--- src/rtl/xnor_popcount_acc_if.sv ---
// Signal bundle between the binary-neuron accumulator, its beat counter and the result consumer.
// slave is the accumulator's view; master is the view of whatever drives it.
interface xnor_popcount_acc_if #(
  parameter int unsigned CHUNK_W = 8,
  parameter int unsigned CNT_W   = 7,
  parameter int unsigned ACC_W   = 11
);
  logic               start;
  logic [ACC_W-1:0]   threshold;
  logic               cnt_en;
  logic               cnt_fin;
  logic [CNT_W-1:0]   cnt_idx;
  logic [CHUNK_W-1:0] act_bits;
  logic [CHUNK_W-1:0] wgt_bits;
  logic               busy;
  logic               out_valid;
  logic               out_ready;
  logic               out_bit;
  logic [ACC_W-1:0]   out_sum;
  logic               seq_err;

  modport slave (
    input  start, threshold, cnt_fin, cnt_idx, act_bits, wgt_bits, out_ready,
    output cnt_en, busy, out_valid, out_bit, out_sum, seq_err
  );

  modport master (
    output start, threshold, cnt_fin, cnt_idx, act_bits, wgt_bits, out_ready,
    input  cnt_en, busy, out_valid, out_bit, out_sum, seq_err
  );
endinterface

--- src/rtl/xnor_popcount_acc.sv ---
// Binary-neuron accumulator: XNOR-popcounts one chunk per counter beat, then thresholds the
// saturated sum into one activation bit presented on a valid/ready output.
module xnor_popcount_acc #(
  parameter int unsigned CHUNK_W = 8,
  parameter int unsigned CNT_W   = 7,
  parameter int unsigned ACC_W   = 11
) (
  input logic                clk,
  input logic                rst,
  xnor_popcount_acc_if.slave bus
);
  localparam int unsigned PopW = $clog2(CHUNK_W + 1);

  typedef enum logic [1:0] {StIdle, StAcc, StOut} state_e;

  state_e             state_q, state_d;
  logic [ACC_W-1:0]   acc_q, acc_d;
  logic [ACC_W-1:0]   thr_q, thr_d;
  logic [ACC_W-1:0]   out_sum_q, out_sum_d;
  logic [CNT_W-1:0]   exp_idx_q, exp_idx_d;
  logic               out_valid_q, out_valid_d;
  logic               out_bit_q, out_bit_d;
  logic               seq_err_q, seq_err_d;

  logic [CHUNK_W-1:0] match;
  logic [PopW-1:0]    pop;
  logic [ACC_W:0]     sum_ext;
  logic [ACC_W-1:0]   acc_sat;

  assign match = ~(bus.act_bits ^ bus.wgt_bits);

  always_comb begin
    pop = '0;
    for (int i = 0; i < int'(CHUNK_W); i++) begin
      pop = pop + PopW'(match[i]);
    end
  end

  // One spare bit catches the carry so the sum can clamp instead of wrapping.
  assign sum_ext = {1'b0, acc_q} + (ACC_W + 1)'(pop);
  assign acc_sat = sum_ext[ACC_W] ? {ACC_W{1'b1}} : sum_ext[ACC_W-1:0];

  always_comb begin
    state_d     = state_q;
    acc_d       = acc_q;
    thr_d       = thr_q;
    out_sum_d   = out_sum_q;
    exp_idx_d   = exp_idx_q;
    out_valid_d = out_valid_q;
    out_bit_d   = out_bit_q;
    seq_err_d   = seq_err_q;
    unique case (state_q)
      StIdle: begin
        if (bus.start) begin
          thr_d     = bus.threshold;
          acc_d     = '0;
          exp_idx_d = '0;
          seq_err_d = 1'b0;
          state_d   = StAcc;
        end
      end
      StAcc: begin
        if (bus.cnt_fin) begin
          out_sum_d   = acc_q;
          out_bit_d   = (acc_q >= thr_q);
          out_valid_d = 1'b1;
          state_d     = StOut;
        end else begin
          acc_d     = acc_sat;
          exp_idx_d = exp_idx_q + CNT_W'(1);
          if (bus.cnt_idx != exp_idx_q) begin
            seq_err_d = 1'b1;
          end
        end
      end
      StOut: begin
        if (bus.out_ready) begin
          out_valid_d = 1'b0;
          state_d     = StIdle;
        end
      end
      default: state_d = StIdle;
    endcase
  end

  always_ff @(posedge clk or negedge rst) begin
    if (!rst) begin
      state_q     <= StIdle;
      acc_q       <= '0;
      thr_q       <= '0;
      out_sum_q   <= '0;
      exp_idx_q   <= '0;
      out_valid_q <= 1'b0;
      out_bit_q   <= 1'b0;
      seq_err_q   <= 1'b0;
    end else begin
      state_q     <= state_d;
      acc_q       <= acc_d;
      thr_q       <= thr_d;
      out_sum_q   <= out_sum_d;
      exp_idx_q   <= exp_idx_d;
      out_valid_q <= out_valid_d;
      out_bit_q   <= out_bit_d;
      seq_err_q   <= seq_err_d;
    end
  end

  assign bus.cnt_en    = (state_q == StAcc);
  assign bus.busy      = (state_q != StIdle);
  assign bus.out_valid = out_valid_q;
  assign bus.out_bit   = out_bit_q;
  assign bus.out_sum   = out_sum_q;
  assign bus.seq_err   = seq_err_q;
endmodule

--- src/flat_wrapper.sv ---
// flat-port wrapper written by rule: the top's interface ports become plain ports
module xnor_popcount_acc_flat 
#(
  parameter int unsigned CHUNK_W = 8,
  parameter int unsigned CNT_W   = 7,
  parameter int unsigned ACC_W   = 11
)
  (clk, rst, bus_start, bus_threshold, bus_cnt_fin, bus_cnt_idx, bus_act_bits, bus_wgt_bits, bus_out_ready, bus_cnt_en, bus_busy, bus_out_valid, bus_out_bit, bus_out_sum, bus_seq_err);
  xnor_popcount_acc_if #(.CHUNK_W(CHUNK_W), .CNT_W(CNT_W), .ACC_W(ACC_W)) bus_i ();
  input logic clk;
  input logic rst;
  input wire logic [$bits(bus_i.start)-1:0] bus_start;
  input wire logic [$bits(bus_i.threshold)-1:0] bus_threshold;
  input wire logic [$bits(bus_i.cnt_fin)-1:0] bus_cnt_fin;
  input wire logic [$bits(bus_i.cnt_idx)-1:0] bus_cnt_idx;
  input wire logic [$bits(bus_i.act_bits)-1:0] bus_act_bits;
  input wire logic [$bits(bus_i.wgt_bits)-1:0] bus_wgt_bits;
  input wire logic [$bits(bus_i.out_ready)-1:0] bus_out_ready;
  output wire logic [$bits(bus_i.cnt_en)-1:0] bus_cnt_en;
  output wire logic [$bits(bus_i.busy)-1:0] bus_busy;
  output wire logic [$bits(bus_i.out_valid)-1:0] bus_out_valid;
  output wire logic [$bits(bus_i.out_bit)-1:0] bus_out_bit;
  output wire logic [$bits(bus_i.out_sum)-1:0] bus_out_sum;
  output wire logic [$bits(bus_i.seq_err)-1:0] bus_seq_err;
  assign bus_i.start = bus_start;
  assign bus_i.threshold = bus_threshold;
  assign bus_i.cnt_fin = bus_cnt_fin;
  assign bus_i.cnt_idx = bus_cnt_idx;
  assign bus_i.act_bits = bus_act_bits;
  assign bus_i.wgt_bits = bus_wgt_bits;
  assign bus_i.out_ready = bus_out_ready;
  assign bus_cnt_en = bus_i.cnt_en;
  assign bus_busy = bus_i.busy;
  assign bus_out_valid = bus_i.out_valid;
  assign bus_out_bit = bus_i.out_bit;
  assign bus_out_sum = bus_i.out_sum;
  assign bus_seq_err = bus_i.seq_err;
  xnor_popcount_acc #(.CHUNK_W(CHUNK_W), .CNT_W(CNT_W), .ACC_W(ACC_W)) u_core (.clk(clk), .rst(rst), .bus(bus_i));
endmodule
--- config.mk ---
export PLATFORM = ihp-sg13g2
export DESIGN_NAME = xnor_popcount_acc_flat
export DESIGN_NICKNAME = d
export VERILOG_FILES = /design/src/rtl/xnor_popcount_acc_if.sv /design/src/rtl/xnor_popcount_acc.sv /design/src/flat_wrapper.sv
export SDC_FILE = /design/constraint.sdc
export NUM_CORES = 1
export LEC_CHECK = 0
export BUFFER_PORTS_ARGS = -buffer_cell sg13g2_buf_1
export CORE_MARGIN = 22
export CORE_UTILIZATION = 57
export CTS_CLUSTER_SIZE = 6
export DETAILED_ROUTE_END_ITERATION = 6
export PLACE_DENSITY_LB_ADDON = 0.25
export SLEW_MARGIN = 20
export SYNTH_ARGS = -nofsm -noshare
export SYNTH_HDL_FRONTEND = slang
export SYNTH_SLANG_ARGS = --single-unit
--- constraint.sdc ---
create_clock -name clk -period 2.2 [get_ports clk]
set_input_delay 0.11 -clock clk [delete_from_list [all_inputs] [get_ports clk]]
set_output_delay 0.11 -clock clk [all_outputs]
set_load 0.01 [all_outputs]
==> results of run 1 <==
-- through the flow --
stage	power [mW]	util, %	hold slack, ns
global placement	2.23	65.3	0.266
finish	2.58	67.0	0.0324
floorplan	2.05	-	0.191
detailed placement	2.26	65.3	0.269
global route	2.74	67.0	0.0133
CTS	2.60	67.0	0.0203
-- cells by family (layout without fill, tap and decap cells) --
group | after synthesis | count (layout) | synth area share [%]
mux | 9 | 9 | 3.35
buf+inv | 33 | 115 | 4.14
simple gates | 127 | 127 | 23.1
compound gates | 76 | 76 | 15.9
xor+xnor | 34 | 34 | 9.79
flops | 45 | 45 | 43.7
-- worst max-delay path, delay by kind of cell --
kind / cells / cell delay, ns
mux: 2 / 0.37
compound gates: 2 / 0.33
xor+xnor: 3 / 0.59
buf+inv: 2 / 0.21
simple gates: 3 / 0.53
-- registers in the layout, indices dropped and copies added, names as in the netlist --
signal                cells
u_core.acc_q             11
u_core.bus.out_sum       11
u_core.thr_q             11
u_core.exp_idx_q          7
u_core.state_q            2
u_core.bus.out_bit        1
u_core.bus.out_valid      1
u_core.bus.seq_err        1
-- placed cells by master (no fill, tap or decap), drive strengths merged --
master  netlist  layout
a21o          4       4
a21oi        12      12
a221oi       14      14
a22oi         7       7
and2          1       1
and3         12      12
and4          6       6
buf          11      90
dfrbpq       45      45
inv          22      25
mux2          9       9
nand2        40      40
nand2b        7       7
nand3        11      11
nand4         8       8
nor2         24      24
nor2b         3       3
nor3          7       7
nor4          4       4
o21ai        39      39
or2           2       2
or4           2       2
xnor2        19      19
xor2         15      15
-- per-layer routing --
layer,GRT usage (%),wire length [um]
Metal2,16.7,4460
Metal3,11.1,4300
Metal4,0,395
Metal5,0,33
-- power breakdown --
part | total [mW] | switching [mW] | internal, mW
combinational | 0.760 | 0.438 | 0.322
sequential | 1.49 | 0.0973 | 1.39
clock | 0.333 | 0.178 | 0.154
total | 2.58 | 0.713 | 1.87
-- how the worst min path moves through the flow --
stage | startpoint | endpoint | slack [ns] | cells past startpoint
after floorplan | bus_out_ready | u_core.state_q[1] | 0.19 | 1
after global placement | bus_threshold[6] | u_core.thr_q[6] | 0.27 | 3
after detailed placement | bus_threshold[3] | u_core.thr_q[3] | 0.27 | 3
after CTS | bus_threshold[8] | u_core.thr_q[8] | 0.02 | 3
after global routing | bus_threshold[9] | u_core.thr_q[9] | 0.01 | 3
final | bus_threshold[8] | u_core.thr_q[8] | 0.03 | 3
-- layout make-up --
type                    instances  area, um^2
multi-input cells             246        2630
fillers                       448        2800
clock buffers                   9         131
clock inverters                 3        16.3
inverters                      22         120
flip-flops and latches         45        2200
repair buffers                 81         588
==> results.yml, run 1 <==
setup_path:
  rr_startpoint: "u_core.acc_q[0]"
  timing.critical_path.arrival_ns: 2.12
  crit-reg2reg-capture: "u_core.acc_q[9]"
  setup.worst_path.start: "bus_act_bits[0]"
  longest_individual_stage_delay_on_the_worst_path_ns: 0.25
  setup.worst_path.end_class: "register"
  cp-start-kind: "input pin"
  worstRegToRegCells: 9
  path_max_fanout: 8
  cp_data_required_time_ns: 2.29
  reg2reg_setup_slack_ns: 0.46
  timing.critical_path.mode_cell: "sg13g2_xnor2_1"
  crit_path_cell_trace: "buf_1 > xnor2_1 > xnor2_1 > xnor2_1 > mux2_2 > or2_1 > and4_1 > mux2_1 > nor4_2 > a21oi_2 > buf_1 > a221oi_1"
  crit_path_end: "u_core.acc_q[9]"
  critical_path_class: "in -> reg"
  critPathSlowestCell: "sg13g2_nor4_2"
layout:
  final_net_count: 444
  postLayoutCellArea_mm2: 0.00569
  area_growth_pct: 12.8
  n_antenna_cell: 0
  fin_cells: 406
  layout-drive-gt1-share_pct: 4.19
place:
  gpl.final_weighted_congestion: 0.508
  dp_hpwl_um: 7430
  setup_ws_pre_cts_ns: -0.0514
  numPortBuffers: 54
  cell_count_after_placement: 394
  placedInstanceArea_mm2: 0.00554
routing:
  remaining_drc_errors: 0
  dr.first_iter.drc_count: 133
  route.detailed.wl_per_inst_um: 22.6
  ant_nets: 0
  post_drt_via_cell_ratio: 6.22
  drtPass1Iterations: 4
  wirelength_um: 9190
  dr_total_vias: 2526
die:
  fp.coreArea_mm2: 0.00849
  rows: 24
  tapcell.inserted: 0
  dieArea_mm2: 0.0191
  die_h_um: 138
  floorplan.io_pins: 55
  floorplan.initialDensity_pct: 59.4
  die_width_um: 138
clocking:
  tritoncts: "done"
  clock_latency_ns: 0.23
  hold_buffer_count_at_cts: 0
  number_of_clock_buffers_inserted_by_tritoncts: 9
  clkTransAtPathRegs_ns: 0.05
  cts_num_sinks: 45
  postCtsResizedCells: 0
  root_buffer: "sg13g2_buf_4"
  post_cts.repair.setup_buffers: 0
  ctsHtreeMaxLevel: 3
  clock_tree.buffer_depth: 2
sta:
  finalHoldViolations: 0
  finalCriticalPeriod_ns: 2.03
  worst_slack_ns: 0.168
  skew_ns: 0.00452
  achievable-frequency_mhz: 492
  finalSetupTns_ns: 0
  min_period_over_period_pct: 92.4
  report.final.setup_viol: 0
  rsz0062_at_grt: "no"
  timing_max_transition_violations_final: 0
  slew-limit-headroom_pct: 87.7
  drv_fanout: 0
  worst_pin_slew_ns: 0.309
grt:
  antenna_found_initial: 0
  via_count_of_the_first_global_routing_pass: 2488
  maximum_number_of_pins_on_one_net_before_global_route_repair: 9
  globalRouteTotalUtil_pct: 6.78
  grt_first_pass_wirelength_um: 14900
  grt_total_ovfl: 0
yosys:
  yosys.cell_count.top_type: "sg13g2_dfrbpq_1"
  synth_top_area_cell: "sg13g2_dfrbpq_1"
  syn-instance-count: 324
  synthesis.area_mm2: 0.00504
  synth_cell_type_count: 31
  synth.yosys.seq_area_share_pct: 43.7
  synth.area.top_cells: "sg13g2_dfrbpq_1, sg13g2_o21ai_1, sg13g2_nand2_1"
  yosys.area.top_type_share_pct: 43.7
  synth_nets: 363
  postSynthAreaPerCell_um2: 15.6
  synth.top_cells.by_count: "sg13g2_dfrbpq_1, sg13g2_nand2_1, sg13g2_o21ai_1, sg13g2_nor2_1, sg13g2_inv_1"
  synth_top_flop_cell: "sg13g2_dfrbpq_1"
  yosysWarningCount: 1
  synth-seq-cells: 45
power_and_ir_drop:
  peakVddDrop_mv: 2.66
  power.leakage_nw: 196
  power_density_mw_per_mm2: 454
run_status:
  status: "complete, no violations"
worst_hold_path:
  type_of_the_tightest_min_delay_check: "in -> reg"
flow_run:
  max_cap_violations: 0
Power figures use the tool's default switching activity.
==> inputs of run 2 (changes only) <==
--- a/config.mk
+++ b/config.mk
@@ -10,7 +10,7 @@
 export CORE_UTILIZATION = 57
 export CTS_CLUSTER_SIZE = 6
 export DETAILED_ROUTE_END_ITERATION = 6
-export PLACE_DENSITY_LB_ADDON = 0.25
+export PLACE_DENSITY = 0.86
 export SLEW_MARGIN = 20
 export SYNTH_ARGS = -nofsm -noshare
 export SYNTH_HDL_FRONTEND = slang
==> run 2 against run 1 <==
Design area increased by 0.73%. Register-to-register slack is essentially flat. Worst setup slack worse by 0.032 ns. Sequential power is essentially flat. Worst hold slack about the same. Clock power barely moved. Largest cell class unchanged. Highest routed layer is now Metal4.
==> results.yml, run 2 (synthesized netlist as in run 1, its figures left out) <==
run_status:
  status: "complete, no violations"
grt:
  antenna_found_initial: 0
  grt_total_ovfl: 0
  via_count_of_the_first_global_routing_pass: 2562
  maximum_number_of_pins_on_one_net_before_global_route_repair: 9
  globalRouteTotalUtil_pct: 7.16
  grt_first_pass_wirelength_um: 15800
sta:
  finalHoldViolations: 0
  slew-limit-headroom_pct: 87.5
  worst_pin_slew_ns: 0.314
  skew_ns: 0.00436
  min_period_over_period_pct: 93.8
  finalCriticalPeriod_ns: 2.06
  drv_fanout: 0
  timing_max_transition_violations_final: 0
  achievable-frequency_mhz: 485
  finalSetupTns_ns: 0
  report.final.setup_viol: 0
setup_path:
  cp-start-kind: "input pin"
  path_max_fanout: 8
  cp_data_required_time_ns: 2.29
  timing.critical_path.arrival_ns: 2.15
  worstRegToRegCells: 9
  setup.worst_path.start: "bus_act_bits[0]"
  reg2reg_setup_slack_ns: 0.46
  rr_startpoint: "u_core.acc_q[0]"
  crit-reg2reg-capture: "u_core.acc_q[8]"
  critical_path_class: "in -> reg"
  setup.worst_path.end_class: "register"
  crit_path_end: "u_core.acc_q[8]"
layout:
  most_common_cell_after_layout_fill_and_taps_aside: "sg13g2_buf_1"
  final_net_count: 449
  area_growth_pct: 13.6
  postLayoutCellArea_mm2: 0.00573
  layout-drive-gt1-share_pct: 4.62
  layout_common_cells: "sg13g2_buf_1, sg13g2_dfrbpq_1, sg13g2_nand2_1, sg13g2_o21ai_1, sg13g2_inv_1"
  n_antenna_cell: 0
  layout.filler_cells: 445
power_and_ir_drop:
  power.switching_fraction_pct: 27.8
  power.share.clock_pct: 12.7
  power.internal_mw: 1.87
  p_switching_mw: 0.722
  combinationalPowerShare_pct: 29.9
  power_density_mw_per_mm2: 453
  peakVddDrop_mv: 4.94
  power.leakage_nw: 197
  sequential_fraction_of_design_power_pct: 57.4
die:
  tapcell.inserted: 0
  die_h_um: 138
  dieArea_mm2: 0.0191
  fp.coreArea_mm2: 0.00849
  die_width_um: 138
  rows: 24
  floorplan.io_pins: 55
  floorplan.initialDensity_pct: 59.4
routing:
  remaining_drc_errors: 0
  dr_total_vias: 2576
  wl_metal3_um: 4090
  route.detailed.wl_per_inst_um: 23.6
  drtPass1Iterations: 4
  wirelength_um: 9720
  drt-metal2-wl_um: 5280
  dr.first_iter.drc_count: 183
  wl_metal4_um: 350
  post_drt_via_cell_ratio: 6.27
  ant_nets: 0
clocking:
  clkTransAtPathRegs_ns: 0.05
  tritoncts: "done"
  root_buffer: "sg13g2_buf_4"
  cts_num_sinks: 45
  clock_tree.buffer_depth: 2
  number_of_clock_buffers_inserted_by_tritoncts: 9
  ctsHtreeMaxLevel: 3
  clock_latency_ns: 0.23
worst_hold_path:
  hold_start: "bus_threshold[9]"
  type_of_the_tightest_min_delay_check: "in -> reg"
flow_run:
  max_cap_violations: 0
place:
  numPortBuffers: 54
  placedInstanceArea_mm2: 0.00556
  dp_hpwl_um: 7930
  gpl.final_weighted_congestion: 0.526
run 2: changes by cell type in the layout (fill, tap and decap cells not counted):
cell           delta
sg13g2_buf_1      +4
sg13g2_buf_2      +1
sg13g2_nor2_1     -1
sg13g2_nor2_2     +1
run 2: layout make-up:
type                            instances  area, um^2  area share, %
Clock buffer                            9         131           2.28
Clock inverter                          3        16.3          0.285
Inverter                               22         120           2.09
Multi-Input combinational cell        246        2630           45.9
Sequential cell                        45        2200           38.5
Timing Repair Buffer                   86         626           10.9
run 2: repair_timing:
action | CTS | global route
setup buffers | 0 | 3
endpoints found under the setup margin | 0 | 1
gates resized for setup | 0 | 1
hold buffers | 0 | 0
hold endpoints to repair | 0 | 0
run 2: worst min-delay path by stage:
stage	to	slack, ns	depth (start not counted)
after global routing	u_core.thr_q[8]	0.02	3
after global placement	u_core.thr_q[6]	0.27	3
after floorplan	u_core.state_q[1]	0.19	1
final	u_core.thr_q[9]	0.03	3
after CTS	u_core.thr_q[8]	0.02	3
after detailed placement	u_core.thr_q[8]	0.27	3
run 2: metrics by stage:
stage          std cells  power (mW)  utilization (%)  hold WS [ns]  setup WS, ns
2_1_floorplan        324        2.05                -         0.191         0.275
3_3_place_gp         396        2.23             65.4         0.267         0.109
3_5_place_dp         396        2.27             65.4         0.269       -0.0325
4_1_cts              408        2.60             67.2        0.0248         0.211
5_1_grt              411        2.75             67.5        0.0220      -0.00379
6_report             411        2.60             67.5        0.0320         0.136
run 2: routing by layer:
layer	vias up	part of all wire [%]	global-route usage, %
Metal1	1354	-	-
Metal2	1137	54	19.1
Metal3	85	42	10.6
Metal4	0	3.6	0.122
Metal5	-	0	0
run 2: worst max-delay path, cell delays in order:
cell and delay (ns):
sg13g2_buf_1 0.08, sg13g2_xnor2_1 0.20, sg13g2_xnor2_1 0.15, sg13g2_xnor2_1 0.20, sg13g2_buf_1 0.13, sg13g2_mux2_2 0.19, sg13g2_or2_1 0.15, sg13g2_and4_1 0.12
sg13g2_mux2_1 0.12, sg13g2_nor4_2 0.25, sg13g2_a21oi_2 0.19, sg13g2_buf_1 0.13, sg13g2_a221oi_1 0.14
run 2: power by group through the flow:
stage / combinational (mW) / clock (mW) / sequential (mW)
after floorplan: 0.559 / 0 / 1.49
after global placement: 0.731 / 0 / 1.50
after detailed placement: 0.768 / 0 / 1.51
after CTS: 0.771 / 0.334 / 1.49
after global routing: 0.878 / 0.362 / 1.51
final: 0.776 / 0.330 / 1.49
==> inputs of run 3 (changes only) <==
--- a/config.mk
+++ b/config.mk
@@ -5,12 +5,12 @@
 export SDC_FILE = /design/constraint.sdc
 export NUM_CORES = 1
 export LEC_CHECK = 0
-export BUFFER_PORTS_ARGS = -buffer_cell sg13g2_buf_1
 export CORE_MARGIN = 22
-export CORE_UTILIZATION = 57
+export CORE_UTILIZATION = 60
 export CTS_CLUSTER_SIZE = 6
 export DETAILED_ROUTE_END_ITERATION = 6
-export PLACE_DENSITY = 0.86
+export DONT_BUFFER_PORTS = 1
+export PLACE_DENSITY = 0.82
 export SLEW_MARGIN = 20
 export SYNTH_ARGS = -nofsm -noshare
 export SYNTH_HDL_FRONTEND = slang
==> run 3 against run 2 <==
The run now ends with fanout limit unresolved. Non-clock buffer count shrank 51. Sequential power is essentially flat. Critical path type unchanged. Worst setup slack gained 0.063 ns. Combinational power shrank 7.3%. Critical endpoint is now u_core.acc_q[10]. Highest routed layer unchanged. Total power shrank 1.6%.
==> results.yml, run 3 (synthesized netlist as in run 1, its figures left out) <==
die:
  fp.coreArea_mm2: 0.00827
  rows: 24
  floorplan.io_pins: 55
  floorplan.initialDensity_pct: 60.9
  dieArea_mm2: 0.0184
  tapcell.inserted: 0
  die_h_um: 136
  die_width_um: 136
sta:
  timing_max_transition_violations_final: 0
  drv_fanout: 2
  rsz0062_at_grt: "no"
  worst_slack_ns: 0.199
  slew-limit-headroom_pct: 88.1
  finalSetupTns_ns: 0
  achievable-frequency_mhz: 500
  finalHoldViolations: 0
  report.final.setup_viol: 0
  skew_ns: 0.00667
  min_period_over_period_pct: 91.0
  finalCriticalPeriod_ns: 2.00
  worst_pin_slew_ns: 0.298
routing:
  dr_total_vias: 2408
  wirelength_um: 9150
  wl_metal4_um: 378
  wl_metal3_um: 4140
  drtPass1Iterations: 4
  post_drt_via_cell_ratio: 6.69
  dr.first_iter.drc_count: 250
  drt-metal2-wl_um: 4640
  route.detailed.wl_per_inst_um: 25.4
  remaining_drc_errors: 0
  ant_nets: 0
clocking:
  number_of_clock_buffers_inserted_by_tritoncts: 9
  post_cts.repair.setup_buffers: 0
  clock_tree.buffer_depth: 2
  cts_num_sinks: 45
  ctsHtreeMaxLevel: 3
  postCtsResizedCells: 0
  clkTransAtPathRegs_ns: 0.05
  root_buffer: "sg13g2_buf_4"
  tritoncts: "done"
  clock_latency_ns: 0.22
grt:
  grt_total_ovfl: 0
  grt.metal3_usage_pct: 11.0
  via_count_of_the_first_global_routing_pass: 2308
  globalRouteTotalUtil_pct: 6.91
  busiest_layer: "Metal2"
  grt_first_pass_wirelength_um: 14200
  gr_layer_usage_metal2_pct: 17.4
  groute.layer.metal4.usage_pct: 0.159
  antenna_found_initial: 0
  maximum_number_of_pins_on_one_net_before_global_route_repair: 46
setup_path:
  cp-start-kind: "input pin"
  longest_individual_stage_delay_on_the_worst_path_ns: 0.20
  critPathBufInv: 2
  critical_path_class: "in -> reg"
  timing.critical_path.arrival_ns: 2.10
  path_max_fanout: 8
  path_delay_family: "compound AO/OA/AOI/OAI gates"
  setup.worst_path.start: "bus_act_bits[1]"
  reg2reg_setup_slack_ns: 0.46
  cp_data_required_time_ns: 2.30
  setup.worst_path.end_class: "register"
  rr_startpoint: "u_core.acc_q[0]"
  critPathSlowestCell: "sg13g2_a22oi_1"
  crit-reg2reg-capture: "u_core.acc_q[8]"
  worstRegToRegCells: 9
  crit_path_cell_trace: "xnor2_1 > buf_1 > nor2_1 > a22oi_1 > and4_1 > a22oi_1 > a21o_1 > a221oi_1 > o21ai_1 > a21oi_2 > buf_1 > nand4_1 > a21oi_1"
layout:
  area_growth_pct: 9.46
  most_common_cell_after_layout_fill_and_taps_aside: "sg13g2_dfrbpq_1"
  n_antenna_cell: 0
  final_util_pct: 66.7
  layout.filler_cells: 413
  final_net_count: 398
  layout-drive-gt1-share_pct: 5.00
  layout_common_cells: "sg13g2_dfrbpq_1, sg13g2_nand2_1, sg13g2_o21ai_1, sg13g2_inv_1, sg13g2_nor2_1"
worst_hold_path:
  type_of_the_tightest_min_delay_check: "in -> reg"
  hold_start: "bus_cnt_fin"
  min_delay_worst_endpoint: "u_core.bus.out_valid"
  timing.hold.worst_path_depth: 2
place:
  numPortBuffers: 0
  dp_hpwl_um: 7030
  gpl.final_weighted_congestion: 0.514
  setup_ws_pre_cts_ns: 0.0261
run_status:
  status: "finished with violations"
  failing_checks: "fanout limit"
power_and_ir_drop:
  peakVddDrop_mv: 3.36
  power.leakage_nw: 199
  power_density_mw_per_mm2: 463
  total_power_mw: 2.56
flow_run:
  max_cap_violations: 0
[run 3: cell count changes in the layout (fill, tap and decap cells not counted), sizes merged]
cell         delta
buf            -65
dlygate4sd3    +14
[run 3: layout make-up]
cell class                      count  area [um^2]  share of cell area, %
Timing Repair Buffer               35          419                   7.59
Multi-Input combinational cell    246         2630                   47.6
Clock inverter                      3         16.3                  0.296
Clock buffer                        9          131                   2.37
Sequential cell                    45         2200                   39.9
Inverter                           22          120                   2.17
[run 3: timing repair]
action                                  in CTS  in global routing
endpoints found under the hold margin       10                 11
endpoints found under the setup margin       0                  0
hold buffers                                10                  5
[run 3: worst max path at each step]
stage                        to  cells after the start
5_1_grt        u_core.acc_q[10]                     13
4_1_cts        u_core.acc_q[10]                     13
6_report       u_core.acc_q[10]                     13
2_1_floorplan   u_core.acc_q[8]                     11
3_5_place_dp   u_core.acc_q[10]                     13
3_3_place_gp   u_core.acc_q[10]                     13
[run 3: through the flow]
| stage | cell area, um^2 | hold WS, ns | std cells |
|---|---|---|---|
| after CTS | 5410 | 0.0000747 | 355 |
| after detailed placement | 5100 | 0.196 | 333 |
| after global placement | 5100 | 0.193 | 333 |
| after global routing | 5520 | 0.00820 | 360 |
| final | 5520 | 0.0289 | 360 |
| after floorplan | 5040 | 0.191 | 324 |
[run 3: routing by layer]
layer / part of all wire [%] / vias up
Metal1: - / 1252
Metal2: 51 / 1082
Metal3: 45 / 74
Metal4: 4.1 / 0
Metal5: 0 / -
[run 3: power by group]
part	total [mW]	internal [mW]	switching (mW)
logic	0.719	0.307	0.412
registers	1.51	1.39	0.113
clock network	0.330	0.154	0.176
